[src/rtl/matraptor_row_dispatcher.sv]
// MatRaptor row dispatcher: streams row-ordered sparse elements to PEs,
// one whole row per PE, using a one-element lookahead to flag row ends.
module matraptor_row_dispatcher #(
  parameter int DATA_W  = 32,
  parameter int IDX_W   = 16,
  parameter int NUM_PES = 4
) (
  input  logic               clk,
  input  logic               rst,
  input  logic               in_valid,
  output logic               in_ready,
  input  logic [DATA_W-1:0]  in_val,
  input  logic [IDX_W-1:0]   in_row,
  input  logic [IDX_W-1:0]   in_col,
  input  logic               in_last,
  output logic [NUM_PES-1:0] pe_valid,
  input  logic [NUM_PES-1:0] pe_ready,
  output logic [DATA_W-1:0]  pe_val,
  output logic [IDX_W-1:0]   pe_row,
  output logic [IDX_W-1:0]   pe_col,
  output logic               pe_row_end,
  output logic               pe_last,
  input  logic [NUM_PES-1:0] pe_row_done,
  output logic [IDX_W-1:0]   row_cnt,
  output logic               busy,
  output logic               done,
  output logic               err_spurious
);
  localparam int PW = $clog2(NUM_PES);
  localparam logic [PW:0] NPL = (PW+1)'(NUM_PES);

  typedef enum logic [2:0] {
    S_IDLE, S_ROW, S_FLUSH, S_WAIT, S_DONE
  } state_t;

  state_t state, state_n;

  logic               h_v, h_last;
  logic [DATA_W-1:0]  h_val;
  logic [IDX_W-1:0]   h_row, h_col;
  logic [NUM_PES-1:0] pe_busy, busy_n, clr_busy;
  logic [PW-1:0]      rr_ptr, cur_pe, sel, off, rr_nxt;
  logic [PW:0]        sum;
  logic [2*NUM_PES-1:0] free2;
  logic [NUM_PES-1:0] rot;
  logic sel_ok, out_fire, accept, row_stays, alloc;

  // Rotate the free mask so the lowest set bit is the first
  // free PE at or after rr_ptr.
  always_comb begin
    free2 = {~pe_busy, ~pe_busy} >> rr_ptr;
    rot = free2[NUM_PES-1:0];
    sel_ok = |rot;
    off = '0;
    for (int k = NUM_PES-1; k >= 0; k--)
      if (rot[k]) off = PW'(k);
    sum = {1'b0, rr_ptr} + {1'b0, off};
    if (sum >= NPL) sum = sum - NPL;
    sel = sum[PW-1:0];
    rr_nxt = (sel == PW'(NUM_PES-1)) ? '0 : sel + PW'(1);
  end

  assign pe_val = h_val;
  assign pe_row = h_row;
  assign pe_col = h_col;

  always_comb begin
    pe_valid = '0;
    if (!rst && h_v && (h_last || in_valid))
      pe_valid[cur_pe] = 1'b1;
    out_fire = |(pe_valid & pe_ready);
    pe_row_end = !rst && (h_last || (in_row != h_row));
    pe_last = !rst && h_last;
    row_stays = (state == S_ROW) && !(out_fire && pe_row_end);
    in_ready = !rst
      && (state == S_IDLE || state == S_ROW)
      && (!h_v || out_fire)
      && (row_stays || sel_ok);
    accept = in_valid && in_ready;
    alloc = accept && !row_stays;
    clr_busy = pe_busy & ~pe_row_done;
    busy_n = clr_busy;
    if (alloc) busy_n[sel] = 1'b1;
    busy = !rst && (state != S_IDLE);
    done = !rst && (state == S_DONE);
    state_n = state;
    unique case (state)
      S_IDLE, S_ROW: begin
        if (accept && in_last)
          state_n = S_FLUSH;
        else if (accept)
          state_n = S_ROW;
        else if (out_fire && pe_row_end)
          state_n = S_IDLE;
      end
      S_FLUSH: if (out_fire) state_n = S_WAIT;
      S_WAIT:  if (clr_busy == '0) state_n = S_DONE;
      S_DONE:  state_n = S_IDLE;
      default: state_n = S_IDLE;
    endcase
  end

  always_ff @(posedge clk) begin
    if (rst) begin
      state        <= S_IDLE;
      h_v          <= 1'b0;
      h_last       <= 1'b0;
      h_val        <= '0;
      h_row        <= '0;
      h_col        <= '0;
      pe_busy      <= '0;
      rr_ptr       <= '0;
      cur_pe       <= '0;
      row_cnt      <= '0;
      err_spurious <= 1'b0;
    end else begin
      state   <= state_n;
      pe_busy <= busy_n;
      if (|(pe_row_done & ~pe_busy))
        err_spurious <= 1'b1;
      if (out_fire) begin
        h_v    <= 1'b0;
        h_last <= 1'b0;
      end
      if (accept) begin
        h_v    <= 1'b1;
        h_last <= in_last;
        h_val  <= in_val;
        h_row  <= in_row;
        h_col  <= in_col;
      end
      if (alloc) begin
        cur_pe  <= sel;
        rr_ptr  <= rr_nxt;
        row_cnt <= row_cnt + IDX_W'(1);
      end
    end
  end
endmodule
[config.mk]
export PLATFORM = ihp-sg13g2
export DESIGN_NAME = matraptor_row_dispatcher
export DESIGN_NICKNAME = d
export VERILOG_FILES = /design/src/rtl/matraptor_row_dispatcher.sv
export SDC_FILE = /design/constraint.sdc
export NUM_CORES = 1
export LEC_CHECK = 0
export BUFFER_PORTS_ARGS = -buffer_cell sg13g2_buf_4
export CORE_UTILIZATION = 57
export DETAILED_ROUTE_END_ITERATION = 12
export HOLD_SLACK_MARGIN = 0.05
export PLACE_DENSITY = 0.95
export SYNTH_ARGS = -nofsm -noshare
export SYNTH_HDL_FRONTEND = slang
export SYNTH_SLANG_ARGS = --single-unit
export TNS_END_PERCENT = 5
[constraint.sdc]
create_clock -name clk -period 2.3 [get_ports clk]
set_input_delay 0.23 -clock clk [delete_from_list [all_inputs] [get_ports clk]]
set_output_delay 0.23 -clock clk [all_outputs]
set_load 0.05 [all_outputs]
==> results of run 1 <==
cells in the final DEF (no fill, tap or decap), drive strengths merged:
master,synthesis,routed
buf,34,221
nor3,8,8
nand3b,3,3
xor2,15,15
nor4,8,8
a221oi,4,4
a21o,7,7
mux2,75,75
nand2b,9,9
xnor2,2,2
and4,3,3
tiehi,1,94
nand4,8,8
and3,4,4
nand3,14,14
o21ai,9,9
a21oi,19,19
nand2,20,20
mux4,1,1
nor2b,83,83
or2,5,5
a22oi,1,1
and2,5,5
nor2,33,33
dfrbpq,94,94
inv,11,13
final timing paths:
| check | cells past startpoint | endpoint | from |
|---|---|---|---|
| max | 8 | pe_col[8] | pe_row[13] |
| min | 2 | pe_val[6] | in_val[6] |
| max reg2reg | 8 | pe_col[8] | pe_row[13] |
| min reg2reg | 2 | h_v | h_v |
sequential cells by signal, summed over array words and instances (netlist names):
signal,flops
row_cnt,16
err_spurious,1
state,3
h_v,1
pe_row,16
h_last,1
cur_pe,2
pe_val,32
rr_ptr,2
pe_busy,4
pe_col,16
stage by stage:
step / utilization, % / hold slack [ns] / setup slack (ns) / total power, mW / cells
after floorplan: - / 0.293 / 0.803 / 2.81 / 569
after detailed placement: 78.9 / 0.323 / 0.363 / 3.05 / 739
final: 81.5 / 0.0872 / 0.419 / 3.96 / 758
after global placement: 78.9 / 0.312 / 0.478 / 3.03 / 739
after global routing: 81.5 / 0.0599 / 0.279 / 4.09 / 758
after CTS: 81.5 / 0.0747 / 0.408 / 3.97 / 758
layout make-up:
cell class / instances / share of cell area [%]
Clock buffer: 17 / 3.18
Timing Repair Buffer: 204 / 21.8
Sequential cell: 94 / 37.4
Multi-Input combinational cell: 336 / 31.5
Tie cell: 94 / 5.54
Inverter: 11 / 0.486
Clock inverter: 2 / 0.0884
logic make-up (layout without fill, tap and decap cells):
logic type             after synthesis  after routing  synth area share, %
flip-flops                          94             94                 51.6
AND/OR/NAND/NOR                    203            203                 20.4
buffers and inverters               45            234                 4.88
XOR/XNOR                            17             17                 2.76
AO/OA/AOI/OAI                       40             40                 4.61
other                                1             94               0.0813
multiplexers                        76             76                 15.7
where the power goes:
group | switching (mW) | internal (mW)
sequential | 0.0512 | 2.34
clock | 0.395 | 0.527
combinational | 0.342 | 0.302
critical path, stage by stage, from the launching register on:
cell and delay (ns):
dfrbpq_1 0.20, xor2_1 0.12, nor4_1 0.28, and4_1 0.25, a21o_1 0.18, nand2b_2 0.16
buf_1 0.18, buf_1 0.21, mux2_1 0.18
layer usage:
metal / wire [um] / global-route usage, % / vias up
Metal1: - / - / 2152
Metal2: 11200 / 29.3 / 1875
Metal3: 7580 / 14.3 / 111
Metal4: 614 / 0.0705 / 0
Metal5: 0 / 0 / -
==> flow_summary.json, run 1 <==
{
  "outcome": "finished with violations",
  "violations": "fanout limit",
  "pin_count": 166,
  "first_iter_violations": 299,
  "row_count": 32,
  "yosys-top-cells-count": "dfrbpq_1, nor2b_1, mux2_1, nor2_1, buf_1",
  "via_per_inst": 5.46,
  "hold_viol": 0,
  "synth_area_um2": 8930,
  "synth-seq-area-share_pct": 51.6,
  "antenna_found_initial": 0,
  "synthFlopType": "dfrbpq_1",
  "synth_top_area_share_pct": 51.6,
  "grt.overflow.total": 0,
  "clock_sinks": 94,
  "endpoint_kind": "flop",
  "synthTopCellsByArea": "dfrbpq_1, mux2_1, nor2b_1",
  "timing.fmax_mhz": 532,
  "cp.required_ns": 2.51,
  "gp_congestion": 0.596,
  "finalCritPeriodShare_pct": 81.8,
  "hpwlAfterDp_um": 16200,
  "initial_core_util_pct": 59.1,
  "min_period_ns": 1.88,
  "grt_pass1_vias": 4325,
  "design_area_um2": 12300,
  "cts_setup_buffers": 0,
  "powerDensity_nw_per_um2": 322,
  "syn_to_final_growth_pct": 37.9,
  "max_cap_viol_count": 0,
  "multiInputGateArea_um2": 3880,
  "holdCritPathClass": "input port to flop",
  "register_area_um2": 4600,
  "die_w_um": 160,
  "portBuffers": 165,
  "drcViolationCount": 0,
  "vias": 4138,
  "cts_buffers": 17,
  "cts_tree": "done",
  "max_slew_margin_pct": 84.1,
  "yosysMostFrequentCell": "dfrbpq_1",
  "drv_fanout": 1,
  "grt.total_usage_pct": 10.4,
  "syn_area_per_cell_um2": 18.8,
  "finalSetupViolations": 0,
  "ir_drop_uv": 4370,
  "r2r_slack_ns": 0.42,
  "drive_above_1_share_pct": 24.3,
  "ctsRootBufferMaster": "buf_4",
  "htree_levels": 4,
  "path_max_fanout": 8,
  "grt_max_degree": 17,
  "ant_nets": 0,
  "coreArea_um2": 15100,
  "ctsResizeCount": 0,
  "die_h_um": 160,
  "p_leak_nw": 279,
  "slew_violations": 0,
  "avgRoutedWirePerCell_um": 25.7,
  "rsz0062_at_grt": "false",
  "cts_hold_buffers": 0,
  "path_class": "flop to flop",
  "cp-start-kind": "flop",
  "nFillCells": 564,
  "synthCells": 476,
  "clockBufferDepth": 2,
  "clk_pin_slew_ns": 0.03,
  "grt_pass1_wl_um": 30500,
  "worstPathArrival_ns": 2.09,
  "nets": 834,
  "yosysWarningCount": 1,
  "setup_tns_ns": 0,
  "netlist-cell-type-count": 30,
  "num_antenna_cells": 0,
  "synth-seq-cells": 94,
  "skew_ns": 0.00345,
  "drtPass1Iterations": 4,
  "die_area_um2": 25600,
  "worstMarginPinSlew_ns": 0.399,
  "dpl-instance-area_um2": 11900,
  "yosysTopAreaCell": "dfrbpq_1",
  "taps": 0,
  "clock_latency_ns": 0.33,
  "wirelength_um": 19400
}
No activity file was read; power rests on OpenSTA's default activity.
==> inputs of run 2 (changes only) <==
CORE_UTILIZATION = 53   (was 57)
PLACE_DENSITY = 0.91   (was 0.95)
clock period = 1.76 ns   (was 2.3 ns; I/O delays follow)
==> run 2 against run 1 <==
The run still ends with fanout limit unresolved. Register-to-register slack worse by 0.29 ns. Clock-buffer cell count unchanged. Flip-flop and latch count unchanged. Largest power group unchanged.
==> flow_summary.json, run 2 (synthesized netlist as in run 1, its figures left out) <==
{
  "path_class": "input port to output port",
  "violations": "fanout limit",
  "antenna_found_initial": 0,
  "drv_fanout": 1,
  "path_max_fanout": 5,
  "setup_tns_ns": 0,
  "power.switching_mw": 1.12,
  "ir_drop_uv": 6050,
  "drcViolationCount": 0,
  "finalPower_mw": 5.35,
  "finalCoreUtilization_pct": 83.6,
  "r2r_slack_ns": 0.13,
  "taps": 0,
  "outcome": "finished with violations",
  "coreArea_um2": 16100,
  "grt.total_usage_pct": 11.9,
  "multiInputGateArea_um2": 3900,
  "pwr-share-seq_pct": 58.7,
  "row_count": 33,
  "wirelength_um": 23800,
  "die_area_um2": 27200,
  "powerDensity_nw_per_um2": 397,
  "max_slew_margin_pct": 83.4,
  "worstPathArrival_ns": 1.51,
  "final_common_cell": "buf_4",
  "ctsRootBufferMaster": "buf_4",
  "slowest_delay_ns": 0.37,
  "slew_violations": 0,
  "vias": 4655,
  "grt_max_degree": 17,
  "syn_to_final_growth_pct": 50.8,
  "clock_latency_ns": 0.34,
  "nets": 904,
  "finalSetupViolations": 0,
  "gp_congestion": 0.615,
  "clock_sinks": 94,
  "min_period_ns": 1.68,
  "power_frac_clock_pct": 23.2,
  "drive_above_1_share_pct": 23.4,
  "cts_tree": "done",
  "ant_nets": 0,
  "via_per_inst": 5.62,
  "p_comb_share_pct": 18.2,
  "initial_core_util_pct": 55.4,
  "p_leak_nw": 300,
  "wl_metal2_um": 13900,
  "clk_pin_slew_ns": 0.03,
  "whs_ns": 0.0627,
  "hold_viol": 0,
  "cp.required_ns": 1.58,
  "first_iter_violations": 392,
  "rr_worst_depth": 8,
  "timing.fmax_mhz": 595,
  "dr_wl_metal3_um": 8570,
  "die_w_um": 165,
  "num_antenna_cells": 0,
  "nFillCells": 530,
  "portBuffers": 165,
  "max_cap_viol_count": 0,
  "hold-path-cell-count": 3,
  "worstMarginPinSlew_ns": 0.417,
  "cp-start-kind": "input port",
  "avgRoutedWirePerCell_um": 28.8,
  "placedCellCount": 742,
  "clockBufferDepth": 2,
  "htree_levels": 4,
  "grt_pass1_vias": 4610,
  "holdCritPathClass": "input port to flop",
  "skew_ns": 0.00789,
  "p_int_mw": 4.23,
  "die_h_um": 165,
  "hpwlAfterDp_um": 16200,
  "cts_buffers": 17,
  "sw_frac_of_total_pct": 20.9,
  "drtPass1Iterations": 4,
  "path_cells": "dlygate4sd3_1 -> buf_4 -> xor2_1 -> nor4_2 -> and4_1 -> a21o_2 -> and3_1 -> buf_8",
  "instances_no_fill": 828,
  "pin_count": 166,
  "slowest_stage": "dlygate4sd3_1",
  "grt_pass1_wl_um": 35400,
  "finalCritPeriodShare_pct": 95.6,
  "largest_reg_flops": 32,
  "register_area_um2": 4610,
  "route.metal4.wl_um": 1340,
  "grt.overflow.total": 0,
  "endpoint_kind": "output port",
  "final_cell_mix": "buf_4, tiehi, dfrbpq_1"
}
-- run 2: cell types whose count changed in the layout (fill, tap and decap cells not counted), sizes merged --
cell and delta:
buf +6, dlygate4sd3 +63, dlygate4sd2 +1
-- run 2: worst max-delay path: cells and delay by family --
kind	cells	cell delay [ns]
AOI/OAI and AO/OA	1	0.15
xor gates and xnor gates	1	0.11
buffers and inverters	3	0.56
and+or+nand+nor	3	0.51
-- run 2: layout make-up --
type | count | area share, %
Clock inverter | 2 | 0.0809
Tie cell | 94 | 5.07
Timing Repair Buffer | 274 | 28.3
Sequential cell | 94 | 34.2
Multi-Input combinational cell | 336 | 29.0
Clock buffer | 17 | 2.91
Inverter | 11 | 0.445
-- run 2: layer usage --
metal	track usage, %	share of wire (%)	vias to the layer above
Metal2	34.3	58	2163
Metal5	0	0	-
Metal4	0.623	5.6	0
Metal3	14.9	36	196
Metal1	-	-	2296
-- run 2: worst paths after layout --
path                      to      startpoint
setup / recovery    in_ready      in_row[14]
hold / removal    pe_busy[1]  pe_row_done[1]
setup reg to reg   pe_val[1]       pe_row[6]
hold reg to reg          h_v             h_v
-- run 2: through the flow --
stage,setup WS [ns],cell area [um^2]
finish,0.0783,13500
global route,-0.00223,13500
CTS,0.00987,13400
detailed placement,0.0411,12000
global placement,0.141,12000
floorplan,0.263,9600
-- run 2: power groups by stage --
| stage | registers (mW) | logic [mW] | clock network (mW) |
|---|---|---|---|
| floorplan | 3.33 | 0.338 | 0 |
| global placement | 3.15 | 0.824 | 0 |
| detailed placement | 3.16 | 0.843 | 0 |
| CTS | 3.13 | 0.939 | 1.24 |
| global route | 3.15 | 1.02 | 1.33 |
| finish | 3.14 | 0.972 | 1.24 |
-- run 2: timing repair --
item                                    CTS  global route
endpoints found under the setup margin    1            11
setup buffers                             0             6
resized for setup                         2             6
endpoints found under the hold margin    63             1
hold buffers                             63             1
pin swaps                                 0             5
==> inputs of run 3 (changes only) <==
clock period = 1.66 ns   (was 1.76 ns; I/O delays follow)
==> run 3 against run 2 <==
The flow still finishes with violations (fanout limit). Combinational power grew 5%. Utilization grew 0.33 points. Cell area grew 0.39%. Largest power group unchanged. Clock power grew 5%. Via count shrank 3.8%. Highest routed layer unchanged. Critical endpoint unchanged. Clock skew shrank 0.0027 ns. Worst hold slack gained 0.0069 ns. Non-clock buffer count grew 4. First-iteration DRC count shrank 16%. Register-to-register slack lost 0.05 ns.
==> flow_summary.json, run 3 (synthesized netlist as in run 1, its figures left out) <==
{
  "outcome": "finished with violations",
  "violations": "fanout limit",
  "cts_tree": "done",
  "first_iter_violations": 328,
  "endpoint_kind": "output port",
  "hpwlAfterDp_um": 16600,
  "max_cap_viol_count": 0,
  "gp_congestion": 0.587,
  "finalPower_mw": 5.65,
  "drtPass1Iterations": 4,
  "powerDensity_nw_per_um2": 418,
  "htree_levels": 4,
  "grt_pass1_vias": 4726,
  "drv_fanout": 1,
  "taps": 0,
  "grt.overflow.total": 0,
  "cp-start-kind": "input port",
  "min_period_ns": 1.61,
  "vias": 4479,
  "ant_nets": 0,
  "wirelength_um": 22600,
  "rsz0062_at_grt": "true",
  "die_w_um": 165,
  "crit_family": "buffers and inverters",
  "hold_viol": 0,
  "path_class": "input port to output port",
  "dpl_worst_slack_ns": 0.0280,
  "ctsRootBufferMaster": "buf_4",
  "grt_max_degree": 17,
  "holdCritPathClass": "input port to flop",
  "drive_above_1_share_pct": 23.9,
  "clock_latency_ns": 0.33,
  "via_per_inst": 5.38,
  "num_antenna_cells": 0,
  "slew_violations": 0,
  "worstPathArrival_ns": 1.44,
  "die_area_um2": 27200,
  "portBuffers": 165,
  "dr_wl_metal3_um": 8380,
  "max_slew_margin_pct": 82.0,
  "row_count": 33,
  "path_cells": "dlygate4sd3_1 -> buf_4 -> xor2_1 -> nor4_2 -> and4_1 -> a21o_1 -> and3_1 -> buf_8",
  "grt.total_usage_pct": 11.2,
  "nets": 908,
  "avgRoutedWirePerCell_um": 27.2,
  "slowest_delay_ns": 0.37,
  "finalSetupViolations": 0,
  "largest_reg_flops": 32,
  "clk_pin_slew_ns": 0.04,
  "worst-path-buf-inv": 3,
  "p_leak_nw": 301,
  "clockBufferDepth": 2,
  "final_cell_mix": "buf_4, tiehi, dfrbpq_1",
  "path_max_fanout": 2,
  "syn_to_final_growth_pct": 51.4,
  "skew_ns": 0.00518,
  "cts_buffers": 17,
  "route.metal4.wl_um": 629,
  "coreArea_um2": 16100,
  "slowest_stage": "dlygate4sd3_1",
  "pin_count": 166,
  "wl_metal2_um": 13600,
  "timing.fmax_mhz": 622,
  "initial_core_util_pct": 55.4,
  "drcViolationCount": 0,
  "finalCritPeriodShare_pct": 96.9,
  "timing.final.ws_setup_ns": 0.0515,
  "final_common_cell": "buf_4",
  "grt_pass1_wl_um": 33900,
  "setup_tns_ns": 0,
  "die_h_um": 165,
  "instances_no_fill": 832,
  "placedCellCount": 744,
  "worstMarginPinSlew_ns": 0.452,
  "clock_sinks": 94,
  "antenna_found_initial": 0,
  "ir_drop_uv": 7090,
  "cp.required_ns": 1.49
}
## run 3: cell count changes in the layout (fill, tap and decap cells not counted), moves of 2 or more
cell and change:
dfrbpq_2 +2, buf_2 +4, dfrbpq_1 -2, buf_4 -2
## run 3: metal layers
layer	vias to the layer above	global-route usage, %	share of wire (%)
Metal3	103	14.9	37
Metal4	0	0.168	2.8
Metal2	2074	31.8	60
Metal1	2302	-	-
Metal5	-	0	0
## run 3: what timing repair did
item	CTS	global route
setup endpoints to repair	1	62
hold endpoints to repair	65	0
hold buffers	65	0
setup buffers	4	6
gates resized for setup	3	15
pin swaps	4	9
## run 3: cell type report
| cell class | count | area [um^2] |
|---|---|---|
| clock inverters | 2 | 10.9 |
| repair buffers | 278 | 3850 |
| clock buffers | 17 | 392 |
| fillers | 512 | 2590 |
| multi-input cells | 336 | 3900 |
| flip-flops and latches | 94 | 4610 |
| inverters | 11 | 59.9 |
| tie cells | 94 | 682 |
## run 3: power by group
group          internal, mW  switching (mW)
Sequential             3.25          0.0795
Clock                 0.730           0.566
Combinational         0.511           0.512
## run 3: stage by stage
step           cell area [um^2]  utilization (%)  hold WS (ns)
2_1_floorplan              9600                -         0.291
3_3_place_gp              12000             74.4         0.309
3_5_place_dp              12000             74.4         0.314
4_1_cts                   13500             83.8        0.0551
5_1_grt                   13500             83.9        0.0651
6_report                  13500             83.9        0.0696
## run 3: path summary, 6_finish.rpt
path             startpoint           end  slack (ns)  depth (start not counted)
min          pe_row_done[2]  err_spurious        0.07                          3
max              in_row[15]      in_ready        0.05                          8
min reg2reg    err_spurious  err_spurious        0.32                          2
max reg2reg      pe_row[14]   row_cnt[11]        0.08                         10
## run 3: tightest hold or removal path: cells and delay by family
kind	cells	cell delay, ns
AOI/OAI and AO/OA	2	0.14
buffers and inverters	1	0.06
